<file path="src/rtl/noc_rr_packet_arbiter.sv">
// noc_rr_packet_arbiter
//   Round-robin, packet-locked arbiter for one NoC router output port.
//   It sits between the input VC buffers and the crossbar select.
//   In IDLE it picks the lowest requester at or above the rotating mask.
//   If no masked requester exists, it picks the lowest requester overall.
//   The grant is held (LOCK) until the winner's tail flit transfers.
//   After that there is one IDLE bubble cycle before the next grant.
//
// Optional feature macro: NOC_ARB_GRANT_CNT_EN
//   When defined, per-input saturating grant counters are added.
//   They are exposed on the grant_cnt port.
//
// Ports
//   clk        clock, all logic on posedge
//   rst_n      synchronous active-low reset
//   req        per-input "has a flit for this output"
//   tail       per-input "current flit is the last of its packet"
//   out_ready  downstream accepts a flit this cycle
//   gnt        registered one-hot grant, zero when idle
//   gnt_valid  registered |gnt
//   gnt_idx    registered binary index of the granted input, zero when idle
//   grant_cnt  packed counters, counter i at [i*CNT_W +: CNT_W]
//              (only present with NOC_ARB_GRANT_CNT_EN)
module noc_rr_packet_arbiter #(
  parameter  int REQ_NUM = 5,
  parameter  int CNT_W   = 16,
  localparam int IDX_W   = $clog2(REQ_NUM)
) (
  input  logic                     clk,
  input  logic                     rst_n,
  input  logic [REQ_NUM-1:0]       req,
  input  logic [REQ_NUM-1:0]       tail,
  input  logic                     out_ready,
  output logic [REQ_NUM-1:0]       gnt,
  output logic                     gnt_valid,
  output logic [IDX_W-1:0]         gnt_idx
`ifdef NOC_ARB_GRANT_CNT_EN
  ,
  output logic [REQ_NUM*CNT_W-1:0] grant_cnt
`endif
);

  // Reject unsupported configurations at elaboration time.
  if (REQ_NUM < 2 || REQ_NUM > 16 || CNT_W < 1) begin : g_param_check
    $error("noc_rr_packet_arbiter: unsupported REQ_NUM or CNT_W");
  end

  typedef enum logic {IDLE = 1'b0, LOCK = 1'b1} state_t;

  localparam logic [REQ_NUM-1:0] ONE = REQ_NUM'(1);

  state_t             state_reg, state_next;
  logic [REQ_NUM-1:0] mask_reg, mask_next;
  logic [REQ_NUM-1:0] gnt_reg, gnt_next;
  logic               gnt_valid_reg, gnt_valid_next;
  logic [IDX_W-1:0]   gnt_idx_reg, gnt_idx_next;

  logic [REQ_NUM-1:0] masked_req;
  logic [REQ_NUM-1:0] pick_vec;
  logic [REQ_NUM-1:0] winner;
  logic [IDX_W-1:0]   winner_idx;
  logic [REQ_NUM-1:0] above_gnt;
  logic               tail_xfer;

  // Lowest-set-bit one-hot over the masked vector, falling back to all requests.
  assign masked_req = req & mask_reg;
  assign pick_vec   = (masked_req != '0) ? masked_req : req;
  assign winner     = pick_vec & (~pick_vec + ONE);

  always_comb begin
    winner_idx = '0;
    for (int i = 0; i < REQ_NUM; i++) begin
      if (winner[i]) winner_idx = winner_idx | IDX_W'(i);
    end
  end

  // Bits strictly above the current one-hot grant.
  // This is zero when the top input wins; that case wraps the mask to all ones.
  assign above_gnt = ~(gnt_reg | (gnt_reg - ONE));

  // Release happens only on a real transfer of the winner's tail flit.
  assign tail_xfer = out_ready & (|(gnt_reg & req & tail));

  always_comb begin
    state_next     = state_reg;
    mask_next      = mask_reg;
    gnt_next       = gnt_reg;
    gnt_valid_next = gnt_valid_reg;
    gnt_idx_next   = gnt_idx_reg;
    case (state_reg)
      IDLE: begin
        if (req != '0) begin
          state_next     = LOCK;
          gnt_next       = winner;
          gnt_valid_next = 1'b1;
          gnt_idx_next   = winner_idx;
        end
      end
      LOCK: begin
        if (tail_xfer) begin
          state_next     = IDLE;
          gnt_next       = '0;
          gnt_valid_next = 1'b0;
          gnt_idx_next   = '0;
          mask_next      = (above_gnt == '0) ? '1 : above_gnt;
        end
      end
      default: begin
        state_next     = IDLE;
        gnt_next       = '0;
        gnt_valid_next = 1'b0;
        gnt_idx_next   = '0;
      end
    endcase
  end

  always_ff @(posedge clk) begin
    if (!rst_n) begin
      state_reg     <= IDLE;
      mask_reg      <= '1;
      gnt_reg       <= '0;
      gnt_valid_reg <= 1'b0;
      gnt_idx_reg   <= '0;
    end else begin
      state_reg     <= state_next;
      mask_reg      <= mask_next;
      gnt_reg       <= gnt_next;
      gnt_valid_reg <= gnt_valid_next;
      gnt_idx_reg   <= gnt_idx_next;
    end
  end

  assign gnt       = gnt_reg;
  assign gnt_valid = gnt_valid_reg;
  assign gnt_idx   = gnt_idx_reg;

`ifdef NOC_ARB_GRANT_CNT_EN
  // A grant event is an IDLE->LOCK transition; winner marks the input served.
  logic grant_event;
  assign grant_event = (state_reg == IDLE) && (req != '0);

  for (genvar gi = 0; gi < REQ_NUM; gi++) begin : g_grant_cnt
    logic [CNT_W-1:0] cnt_reg;
    always_ff @(posedge clk) begin
      if (!rst_n) begin
        cnt_reg <= '0;
      end else if (grant_event && winner[gi] && (cnt_reg != '1)) begin
        cnt_reg <= cnt_reg + CNT_W'(1);
      end
    end
    assign grant_cnt[gi*CNT_W +: CNT_W] = cnt_reg;
  end
`endif

endmodule

</file>
<file path="config.mk">
export PLATFORM = asap7
export DESIGN_NAME = noc_rr_packet_arbiter
export DESIGN_NICKNAME = d
export VERILOG_FILES = /design/src/rtl/noc_rr_packet_arbiter.sv
export SDC_FILE = /design/constraint.sdc
export NUM_CORES = 1
export LEC_CHECK = 0
export BUFFER_PORTS_ARGS = -buffer_cell BUFx2_ASAP7_75t_R
export CAP_MARGIN = 15
export CORE_ASPECT_RATIO = 1.2
export CORE_MARGIN = 1
export CORE_UTILIZATION = 54
export CORNER = WC
export CTS_CLUSTER_DIAMETER = 8
export DETAILED_ROUTE_END_ITERATION = 10
export PLACE_DENSITY = 0.8
export SETUP_SLACK_MARGIN = 30.0
export SYNTH_ARGS = -nofsm -noshare
export SYNTH_HDL_FRONTEND = slang
export SYNTH_SLANG_ARGS = --single-unit
</file>
<file path="constraint.sdc">
# times in ps, capacitances in fF
create_clock -name clk -period 694 [get_ports clk]
set_input_delay 138.8 -clock clk [delete_from_list [all_inputs] [get_ports clk]]
set_output_delay 138.8 -clock clk [all_outputs]
set_load 2 [all_outputs]
</file>
Yosys cells after proc, flatten, opt, wreduce, memory -nomap -nowiden
Index checks and enable logic that the tools add are counted.
{"block": "totals", "elab_cells": 42, "input_bits": 13, "out_inout_bits": 9, "ff_bits": 15}
{"block": "classes", "addsub": 2, "bitwise_logic": 9, "muxes": 18, "eq_ne": 2, "reduce_logical": 6}
{"cell": "5-bit bitwise AND", "n": 4}
{"cell": "5-bit two-way mux", "n": 4}
{"cell": "5-bit NOT", "n": 2}
{"cell": "5-bit case mux with 2 select lines", "n": 1}
{"cell": "5-bit nonzero test", "n": 2}
{"cell": "3-bit two-way mux", "n": 3}
{"cell": "3-bit case mux with 2 select lines", "n": 1}
{"cell": "5-bit by 1-bit adder with 5-bit output, second input constant", "n": 1}
{"cell": "5-bit zero test", "n": 1}
{"cell": "1-bit two-way mux", "n": 5}
{"cell": "5-bit OR", "n": 1}
{"cell": "5-bit OR reduction", "n": 1}
{"cell": "5-bit by 1-bit subtractor with 5-bit output, second input constant", "n": 1}
{"cell": "2-bit two-way mux", "n": 2}
{"cell": "1-bit case mux with 2 select lines", "n": 2}
{"cell": "2-bit AND reduction", "n": 2}
{"cell": "2-bit by 1-bit inequality test with 1-bit output, second input constant", "n": 1}
{"cell": "2-bit inequality test, second input constant", "n": 1}
{"cell": "1-bit bitwise AND", "n": 1}
{"cell": "1-bit NOT", "n": 1}

Longest topological paths before layout
Gate-level depths: netlist of run 1.
{"block": "depth", "ltp_word": 12, "depth_mapped": 7, "ltp_nobuf": 6}

Worst setup path before layout of run 1
OpenSTA, ideal clock, no wires.
{"block": "synth_timing", "path_type": "input port to flip-flop", "from": "input port req[0]", "to": "register gnt_reg[4] (netlist: gnt[4])", "setup_slack_ps": 290.9, "setup_time_ps": 27.3, "required_ps": 666.7, "path_stages": 6, "arrival_time_ps": 375.8, "n_path_buf": 1, "cell_sequence": "OR5x1 > AND2x2 > NOR2x2 > AND2x4 > AO32x1 > BUFx3"}
{"block": "synth_between", "elab_chain_cells": 8, "word_cells_on_any_way": 16, "cone_classes": "add/sub (1); eq/ne (2); mux (3); bitwise (6); reduce/logical (4)"}
{"item": "start, declared", "line": "31", "rtl": "input logic [REQ_NUM-1:0] req,"}
{"item": "5-bit bitwise AND", "line": "66", "rtl": "assign masked_req = req & mask_reg;"}
{"item": "5-bit nonzero test", "line": "67", "rtl": "assign pick_vec = (masked_req != '0) ? masked_req : req;"}
{"item": "5-bit two-way mux", "line": "67"}
{"item": "5-bit NOT", "line": "68", "rtl": "assign winner = pick_vec & (~pick_vec + ONE);"}
{"item": "5-bit by 1-bit adder with 5-bit output", "line": "68"}
{"item": "5-bit bitwise AND", "line": "68"}
{"item": "5-bit two-way mux", "line": "92", "rtl": "if (req != '0) begin"}
{"item": "5-bit case mux with 2 select lines", "line": "90", "rtl": "case (state_reg)"}
{"item": "end signal, assigned", "line": "127", "rtl": "gnt_reg <= gnt_next;"}
{"item": "end, declared", "line": "54", "rtl": "logic [REQ_NUM-1:0] gnt_reg, gnt_next;"}
Parallel ways exist; a longest one is shown, timed or not. The select of a mux whose other input is x is not followed.
A chain may end at the register's enable or synchronous reset.

Worst setup path after layout of run 1
{"block": "layout_timing", "from": "register gnt_reg[1] (netlist: gnt[1])", "to": "register gnt_valid_reg (netlist: gnt_valid)"}
{"block": "layout_between", "elab_chain_cells": 6}
{"item": "5-bit bitwise AND (2 in series)", "line": "82", "rtl": "assign tail_xfer = out_ready & (|(gnt_reg & req & tail));"}
{"item": "5-bit OR reduction", "line": "82"}
{"item": "1-bit bitwise AND", "line": "82"}
{"item": "2-bit by 1-bit inequality test with 1-bit output (no source line)"}
{"item": "2-bit AND reduction (no source line)"}
{"item": "end signal, assigned", "line": "128", "rtl": "gnt_valid_reg <= gnt_valid_next;"}
{"item": "end, declared", "line": "55", "rtl": "logic gnt_valid_reg, gnt_valid_next;"}
No other way between the ends.

==> flow_summary.yaml, run 1 <==
run_status:
  status: "finished, final reports clean"
synth:
  synthAdderAreaFrac_pct: 0
  synth_top_area_share_pct: 32.60
  ys_top_cells_by_count: "DFFHQNx1 (14), INVx1 (13), AO21x1 (8), AND2x2 (7), NAND2x1 (6)"
  synthCells: 102
  synth_top_area_cell: "DFFHQNx1"
  synthTopCellsByArea: "DFFHQNx1 (33%), AO21x1 (5.6%), AND2x2 (4.9%), AO221x1 (4.7%), INVx1 (4.5%)"
  synth_comb_area_leader: "compound AO/OA/AOI/OAI gates"
  synth_area_sq_um: 12.52
  synth-xor-area-share_pct: 0
  synthArstFlopShare_pct: 0
  synth-seq-area-share_pct: 32.60
  yosysWarnings: 1
  synth_compound_area_share_pct: 33.18
  synth-simple-area-share_pct: 24.45
  ys_types: 32
  avgSynthCellArea_sq_um: 0.1228
  synth_nets: 115
  yosys_register_bits: 14
  synth-main-ff-cell: "DFFHQNx1"
  yosysMostFrequentCell: "DFFHQNx1"
global_routing:
  m3_usage_pct: 15.73
  grt_max_degree: 12
  grt_usage_pct: 7.436
  grt_busiest_layer: "M3"
  grt_pass1_vias: 995
  grtUsagem4_pct: 2.683
  grt_pass1_wl_microns: 437
  grt_remaining_overflow: 0
  m2_usage_pct: 14.97
setup_path:
  r2r-end: "gnt_valid"
  critPathArrivalTime_ps: 452
  cp-start-kind: "flop"
  worstPathRequired_ps: 738
  crit_fanout: 7
  crit_path_end_kind: "flop"
  path_class: "reg2reg"
  r2r-start: "gnt[1]"
  r2r_slack_ps: 286
  rr_worst_depth: 6
hold_path:
  whs_path_depth: 2
  hold_path_class: "reg2reg"
  hp-start: "mask_reg[0]"
  holdPathEnd: "mask_reg[0]"
sta:
  final.setup.tns_ps: 0
  drv_slew: 0
  slew_headroom_pct: 64.79
  fin_crit_ps: 407.5
  rsz0062_at_grt: "no"
  worst_pin_slew_ps: 112.7
  setup_violations: 0
  fin_crit_sh_pct: 58.72
  setup_ws_ps: 286.5
  hold_viol: 0
  worst_clock_skew_ps: 5.318
  timing.fmax_mhz: 2454
layout:
  fill_cells: 133
  drive_above_1_share_pct: 43.09
  finalNetCount: 137
  register_area_sq_um: 4.082
  layout.cells.non_filler: 161
  antenna_cells: 0
  final_area_sq_um: 15.18
  syn_to_final_growth_pct: 21.19
  multi_input_area_sq_um: 7.217
pwr:
  ir_drop_uv: 1187
  p_leak_nw: 180.0
  p_per_area_mw_per_mm2: 2692
placement:
  dp.cells: 157
  portBuffers: 21
  hpwlAfterDp_microns: 220.4
  dp_slack_ps: 246.4
  dpl_cell_area_sq_um: 14.84
  gp_congestion: 0.4909
floorplanning:
  fp.dieH_microns: 7.275
  die_area_sq_um: 46.53
  boundaryPins: 22
  die_x_microns: 6.396
  core_sq_um: 22.16
  rows: 19
  start_util_pct: 56.51
cts:
  cts_buffers: 3
  htreeDepth: 1
  cts_buffer_depth: 2
  postCtsSetupBuffers: 0
  clock-sinks: 14
  ctsResizeCount: 0
  clock_latency_ps: 63
  cts-root-buf: "BUFx2"
  hold_buffers: 0
  cts_tree: "done"
  path_clk_slew_ps: 41
drt:
  first_pass_iters: 2
  wire_per_inst_microns: 1.665
  vias_per_cell: 6.609
  ant_nets: 0
  vias: 1064
  drt-initial-drc-count: 6
  wirelength_microns: 268
  drc: 0
job:
  cap_violations: 0
layout by cell type (no fill, tap or decap), drive strengths merged, types with 3 or more instances in the layout:
master,instances
BUF,25
INV,18
DFFHQN,14
AO21,9
AND2,8
NAND2,7
OR3,4
AO221,4
AND4,4
OA21,4
NOR2,4
AND3,3
OAI21,3
AO22,3
power by group:
part | internal [mW] | switching, mW | leakage [nW] | total [mW]
clock network | 0.00549 | 0.00610 | 4.71 | 0.0116
logic | 0.00425 | 0.00446 | 134 | 0.00884
registers | 0.0196 | 0.000781 | 41.1 | 0.0204
final cells by class:
class	instances	share of cell area (%)
Multi-Input combinational cell	66	47.55
Sequential cell	14	26.90
Timing Repair Buffer	21	10.09
Tap cell	38	7.301
Inverter	18	5.956
Clock buffer	4	2.209
worst max path at each step:
stage,endpoint,cells past startpoint,slack [ps],startpoint
final,gnt_valid,6,286,gnt[1]
after global routing,gnt_valid,6,281,gnt[1]
after CTS,gnt_valid,6,291,gnt[1]
after detailed placement,gnt_idx[1],7,246,req[3]
after global placement,gnt_idx[1],7,246,req[3]
after floorplan,gnt[4],6,291,req[0]
kinds of logic (layout without fill, tap and decap cells):
kind of cell           Yosys count  after routing
buffers and inverters           22             43
AOI/OAI and AO/OA               34             34
and+or+nand+nor                 32             32
DFF                             14             14
critical path: stages (launching register included):
cell	delay, ps
DFFHQNx1	128
INVx4	23
AO33x2	70
OR3x1	59
NAND2x2	37
AO21x1	39
AND2x2	31
per-stage QoR:
step | hold slack (ps) | total power, mW | utilization, %
floorplan | 99.84 | 0.02760 | -
global placement | 105.1 | 0.02987 | 66.97
detailed placement | 105.7 | 0.02990 | 66.97
CTS | 105.7 | 0.04088 | 68.49
global route | 109.8 | 0.04190 | 68.49
finish | 104.5 | 0.04085 | 68.49
per-layer routing:
metal / vias up / wire (microns) / share of wire [%]
M4: 17 / 30 / 11
M7: - / 0 / 0
M1: 404 / - / -
M3: 88 / 129 / 48
M5: 0 / 11 / 4.1
M2: 555 / 97 / 36
M6: 0 / 0 / 0
Note: power is estimated with default switching activity, not from simulation.
==> run 2: changes to the inputs <==
--- a/config.mk
+++ b/config.mk
@@ -9,11 +9,11 @@
 export CAP_MARGIN = 15
 export CORE_ASPECT_RATIO = 1.2
 export CORE_MARGIN = 1
-export CORE_UTILIZATION = 54
+export CORE_UTILIZATION = 48
 export CORNER = WC
 export CTS_CLUSTER_DIAMETER = 8
 export DETAILED_ROUTE_END_ITERATION = 10
-export PLACE_DENSITY = 0.8
+export PLACE_DENSITY = 0.76
 export SETUP_SLACK_MARGIN = 30.0
 export SYNTH_ARGS = -nofsm -noshare
 export SYNTH_HDL_FRONTEND = slang
==> constraint.sdc (replaced) <==
# times in ps, capacitances in fF
create_clock -name clk -period 360 [get_ports clk]
set_input_delay 72 -clock clk [delete_from_list [all_inputs] [get_ports clk]]
set_output_delay 72 -clock clk [all_outputs]
set_load 2 [all_outputs]
==> run 2 against run 1 <==
- first-iteration DRC count rose to 4.3 times the previous value
- register-to-register slack lost 290 ps
- clock skew is 0.39 ps lower
- via count up 7.9%
- routed wire length up 7.5%
- die area is 8.7% higher
- global-route usage fell by 0.22 points
- utilization rose by 1.2 points
- critical endpoint is now mask_reg[1]
- highest routed layer unchanged
==> flow_summary.yaml, run 2 (synthesis results as in run 1) <==
placement:
  hpwlAfterDp_microns: 229.2
  portBuffers: 21
  gp_congestion: 0.5123
  dp_slack_ps: -8.069
  dpl_cell_area_sq_um: 16.21
  dp.cells: 177
layout:
  drive_above_1_share_pct: 53.38
  layout_common_cells: "BUFx2 (44), DFFHQNx1 (14), INVx1 (13), AO21x1 (8), AND2x2 (7)"
  register_area_sq_um: 4.082
  antenna_cells: 0
  finalNetCount: 162
  multi_input_area_sq_um: 7.232
  fill_cells: 125
  final_area_sq_um: 17.26
  layout_commonest_cell: "BUFx2"
  final_core_util_pct: 69.65
  layout.cells.non_filler: 188
  syn_to_final_growth_pct: 37.84
sta:
  rsz0062_at_grt: "yes"
  setup_violations: 0
  hold_viol: 0
  holdWs_ps: 62.09
  worst_pin_slew_ps: 63.71
  fin_crit_sh_pct: 99.82
  setup_ws_ps: 0.6304
  drv_slew: 0
  final.setup.tns_ps: 0
  slew_headroom_pct: 80.09
  fin_crit_ps: 359.4
  timing.fmax_mhz: 2783
  worst_clock_skew_ps: 4.925
cts:
  cts_buffers: 3
  path_clk_slew_ps: 40
  clock-sinks: 14
  htreeDepth: 1
  cts-root-buf: "BUFx2"
  cts_buffer_depth: 2
  hold_buffers: 0
  cts_tree: "done"
  clock_latency_ps: 63
setup_path:
  crit_fanout: 7
  cp-start-kind: "flop"
  worstPathRequired_ps: 405
  crit_path_end_kind: "flop"
  r2r_slack_ps: 0.6
  path_class: "reg2reg"
  critPathArrivalTime_ps: 404
pwr:
  p_sw_share_pct: 27.55
  switchingPower_uw: 22.47
  total_power_uw: 81.58
  p_leak_nw: 230.0
  internal_power_uw: 58.88
  pwr-share-comb_pct: 25.5
  clockPowerShare_pct: 27.3
  p_seq_share_pct: 47.2
  ir_drop_uv: 2089
  p_per_area_mw_per_mm2: 4726
global_routing:
  grt_pass1_vias: 1077
  grt_usage_pct: 7.215
  grt_pass1_wl_microns: 459
  grt_remaining_overflow: 0
  grt_max_degree: 12
floorplanning:
  die_x_microns: 6.662
  die_area_sq_um: 50.59
  rows: 20
  fp.dieH_microns: 7.594
  boundaryPins: 22
  core_sq_um: 24.79
  start_util_pct: 50.53
drt:
  wirelength_microns: 288
  wl_m2_microns: 90
  ant_nets: 0
  drc: 0
  first_pass_iters: 2
  vias_per_cell: 6.106
  m3_length_microns: 148
  drt-initial-drc-count: 26
  wire_per_inst_microns: 1.532
  wl_m4_microns: 38
  vias: 1148
hold_path:
  hold_path_class: "in2reg"
run_status:
  status: "finished, final reports clean"
job:
  cap_violations: 0
## run 2: changes by cell type in the layout (fill, tap and decap cells not counted)
cell    change
BUFx6f      +2
AO22x2      +1
BUFx2      +20
BUFx3       +3
AO22x1      -1
## run 2: layer usage
layer	vias up	part of all wire (%)	GRT usage [%]
M3	97	51	15.74
M5	0	3.5	2.322
M2	578	31	13.99
M1	454	-	-
M7	-	0	0
M6	0	0	0
M4	19	13	2.913
## run 2: power groups by stage
stage	Clock, mW	Combinational [mW]	Sequential (mW)
final	0.0223	0.0208	0.0385
after global routing	0.0235	0.0216	0.0386
after global placement	0	0.0190	0.0400
after detailed placement	0	0.0192	0.0400
after CTS	0.0225	0.0200	0.0385
after floorplan	0	0.0126	0.0405
## run 2: layout make-up
cell class              instances  share of cell area [%]
flip-flops and latches         14                   23.65
multi-input cells              66                   41.89
repair buffers                 46                   20.52
well taps                      40                   6.757
clock buffers                   4                   1.943
inverters                      18                   5.236
## run 2: worst paths after layout
check	startpoint	to	cells after the start
hold / removal	rst_n	gnt[2]	2
setup / recovery	gnt[1]	mask_reg[1]	6
setup reg to reg	gnt[1]	mask_reg[1]	6
hold reg to reg	gnt_idx[1]	gnt_idx[1]	2
## run 2: critical path: stages, from the launching register on
cell	delay, ps
DFFHQNx1	103
INVx4	17
AO33x2	62
OR3x1	59
NAND2x2	37
AO21x1	32
AO21x2	29
## run 2: timing repair
item,in CTS,in global routing
pin swaps,9,6
gates resized for setup,2,6
setup buffers,6,1
setup endpoints to repair,14,15
==> run 3: changes to the inputs <==
--- a/config.mk
+++ b/config.mk
@@ -5,14 +5,16 @@
 export SDC_FILE = /design/constraint.sdc
 export NUM_CORES = 1
 export LEC_CHECK = 0
+export ABC_AREA = 0
 export BUFFER_PORTS_ARGS = -buffer_cell BUFx2_ASAP7_75t_R
 export CAP_MARGIN = 15
 export CORE_ASPECT_RATIO = 1.2
-export CORE_MARGIN = 1
+export CORE_MARGIN = 1.5
 export CORE_UTILIZATION = 48
 export CORNER = WC
 export CTS_CLUSTER_DIAMETER = 8
 export DETAILED_ROUTE_END_ITERATION = 10
+export GPL_TIMING_DRIVEN = 0
 export PLACE_DENSITY = 0.76
 export SETUP_SLACK_MARGIN = 30.0
 export SYNTH_ARGS = -nofsm -noshare
==> run 3 against run 2 <==
- the flow now finishes with violations (negative setup slack)
- critical path type unchanged
- global-route usage decreased by 1.2 points
- critical endpoint is now gnt[4]
- highest routed layer unchanged
- routed wire length increased by 13%
- setup slack got worse by 5.0 ps
==> flow_summary.yaml, run 3 (synthesis results as in run 1) <==
layout:
  layout_commonest_cell: "BUFx2"
  syn_to_final_growth_pct: 44.01
  layout_common_cells: "BUFx2 (40), DFFHQNx1 (13), INVx1 (12), BUFx3 (11)"
  fill_cells: 131
  final_area_sq_um: 18.04
  antenna_cells: 0
  final_core_util_pct: 71.92
  finalNetCount: 168
  drive_above_1_share_pct: 57.79
sta:
  timing.fmax_mhz: 2745
  setup_ws_ps: -4.334
  worst_clock_skew_ps: 5.291
  final.setup.tns_ps: -8.033
  hold_viol: 0
  fin_crit_sh_pct: 101.2
  drv_slew: 0
  rsz0062_at_grt: "yes"
  setup_violations: 2
  worst_pin_slew_ps: 57.90
  fin_crit_ps: 364.3
  slew_headroom_pct: 81.91
placement:
  dp_slack_ps: -47.01
  dpl_cell_area_sq_um: 15.22
  hpwlAfterDp_microns: 231
  portBuffers: 21
  gp_congestion: 0.5450
pwr:
  p_per_area_mw_per_mm2: 4603
  p_leak_nw: 255.3
  ir_drop_uv: 2434
  total_power_uw: 83.02
drt:
  first_pass_iters: 2
  wirelength_microns: 325
  drc: 0
  wl_m2_microns: 118
  vias: 1156
  m3_length_microns: 158
  wl_m4_microns: 36
  ant_nets: 0
  drt-initial-drc-count: 26
  vias_per_cell: 5.959
  wire_per_inst_microns: 1.675
cts:
  cts_buffer_depth: 2
  cts_tree: "done"
  path_clk_slew_ps: 41
  clock_latency_ps: 63
  cts_buffers: 3
  htreeDepth: 1
  cts-root-buf: "BUFx2"
  clock-sinks: 14
  hold_buffers: 0
setup_path:
  worstPathRequired_ps: 409
  r2r-end: "gnt[4]"
  cp.depth: 7
  cp-start-kind: "flop"
  critPathLaunch: "mask_reg[4]"
  critPathCapture: "gnt[4]"
  crit_fanout: 5
  crit_path_end_kind: "flop"
  crit_buf_inv: 2
  r2r_slack_ps: -4
  critical_path.top_delay_family: "simple AND/OR/NAND/NOR gates"
  cpMaxStageDelayCell: "DFFHQNx1"
  path_class: "reg2reg"
  r2r-start: "mask_reg[4]"
  cpPeakStageDelay_ps: 89
  cp_cell_sequence: "INVx1, AO22x2, OR3x1, NAND2x1, AND4x1, AO32x1, BUFx3"
  rr_worst_depth: 7
  critPathArrivalTime_ps: 413
run_status:
  status: "finished with violations"
  violations: "negative setup slack"
job:
  cap_violations: 0
global_routing:
  grt_usage_pct: 6.024
  m2_usage_pct: 12.52
  grt_busiest_layer: "M2"
  m3_usage_pct: 11.63
  grt_max_degree: 11
  grt_pass1_vias: 1134
  grt_remaining_overflow: 0
  grtUsagem4_pct: 2.527
  grt_pass1_wl_microns: 515
floorplanning:
  boundaryPins: 22
  die_area_sq_um: 65.85
  core_sq_um: 25.08
  die_x_microns: 7.662
  rows: 20
  start_util_pct: 49.94
  fp.dieH_microns: 8.594
hold_path:
  hold_path_class: "in2reg"
  hp-start: "req[1]"
==> run 3: cell types whose count changed in the layout (fill, tap and decap cells not counted), sizes merged <==
cell,change
BUF,+6
==> run 3: layout make-up <==
type | count | area, sq um | share of cell area [%]
Inverter | 18 | 0.9185 | 5.093
Clock buffer | 4 | 0.3353 | 1.859
Buffer | 4 | 0.3645 | 2.021
Multi-Input combinational cell | 66 | 7.305 | 40.50
Tap cell | 40 | 1.166 | 6.467
Timing Repair Buffer | 48 | 3.849 | 21.34
Sequential cell | 14 | 4.097 | 22.72
==> run 3: power by group <==
part           total, mW  internal (mW)  switching (mW)  leakage, nW
registers         0.0387         0.0378        0.000840         41.6
clock network     0.0224         0.0106          0.0118         4.71
logic             0.0220         0.0114          0.0104          209
==> run 3: worst register-to-register path, stage delays in order, from the launching register on <==
cell,delay [ps]
DFFHQNx1,89
INVx1,17
AO22x2,49
OR3x1,63
NAND2x1,22
AND4x1,44
AO32x1,40
BUFx3,27
==> run 3: repair_timing <==
item	4_1_cts	5_1_grt
pin swaps	10	9
setup endpoints to repair	14	18
gates resized for setup	6	12
setup buffers	21	6
==> run 3: stage by stage <==
stage	hold slack, ps	instances
after floorplan	98.14	102
after global placement	104.7	163
after detailed placement	105.2	163
after CTS	76.06	188
after global routing	74.05	194
final	76.73	194
==> run 3: per-layer routing <==
metal	up-vias	share of wire (%)
M5	0	3.4
M6	0	0
M3	81	49
M4	15	11
M1	466	-
M7	-	0
M2	594	36
==> run 3: worst min-delay path by stage <==
stage / end / slack [ps] / cells after the start
CTS: gnt_idx[0] / 76 / 3
floorplan: mask_reg[0] / 98 / 2
detailed placement: mask_reg[0] / 105 / 2
global route: gnt_idx[0] / 74 / 3
global placement: mask_reg[0] / 105 / 2
finish: gnt_idx[0] / 77 / 3
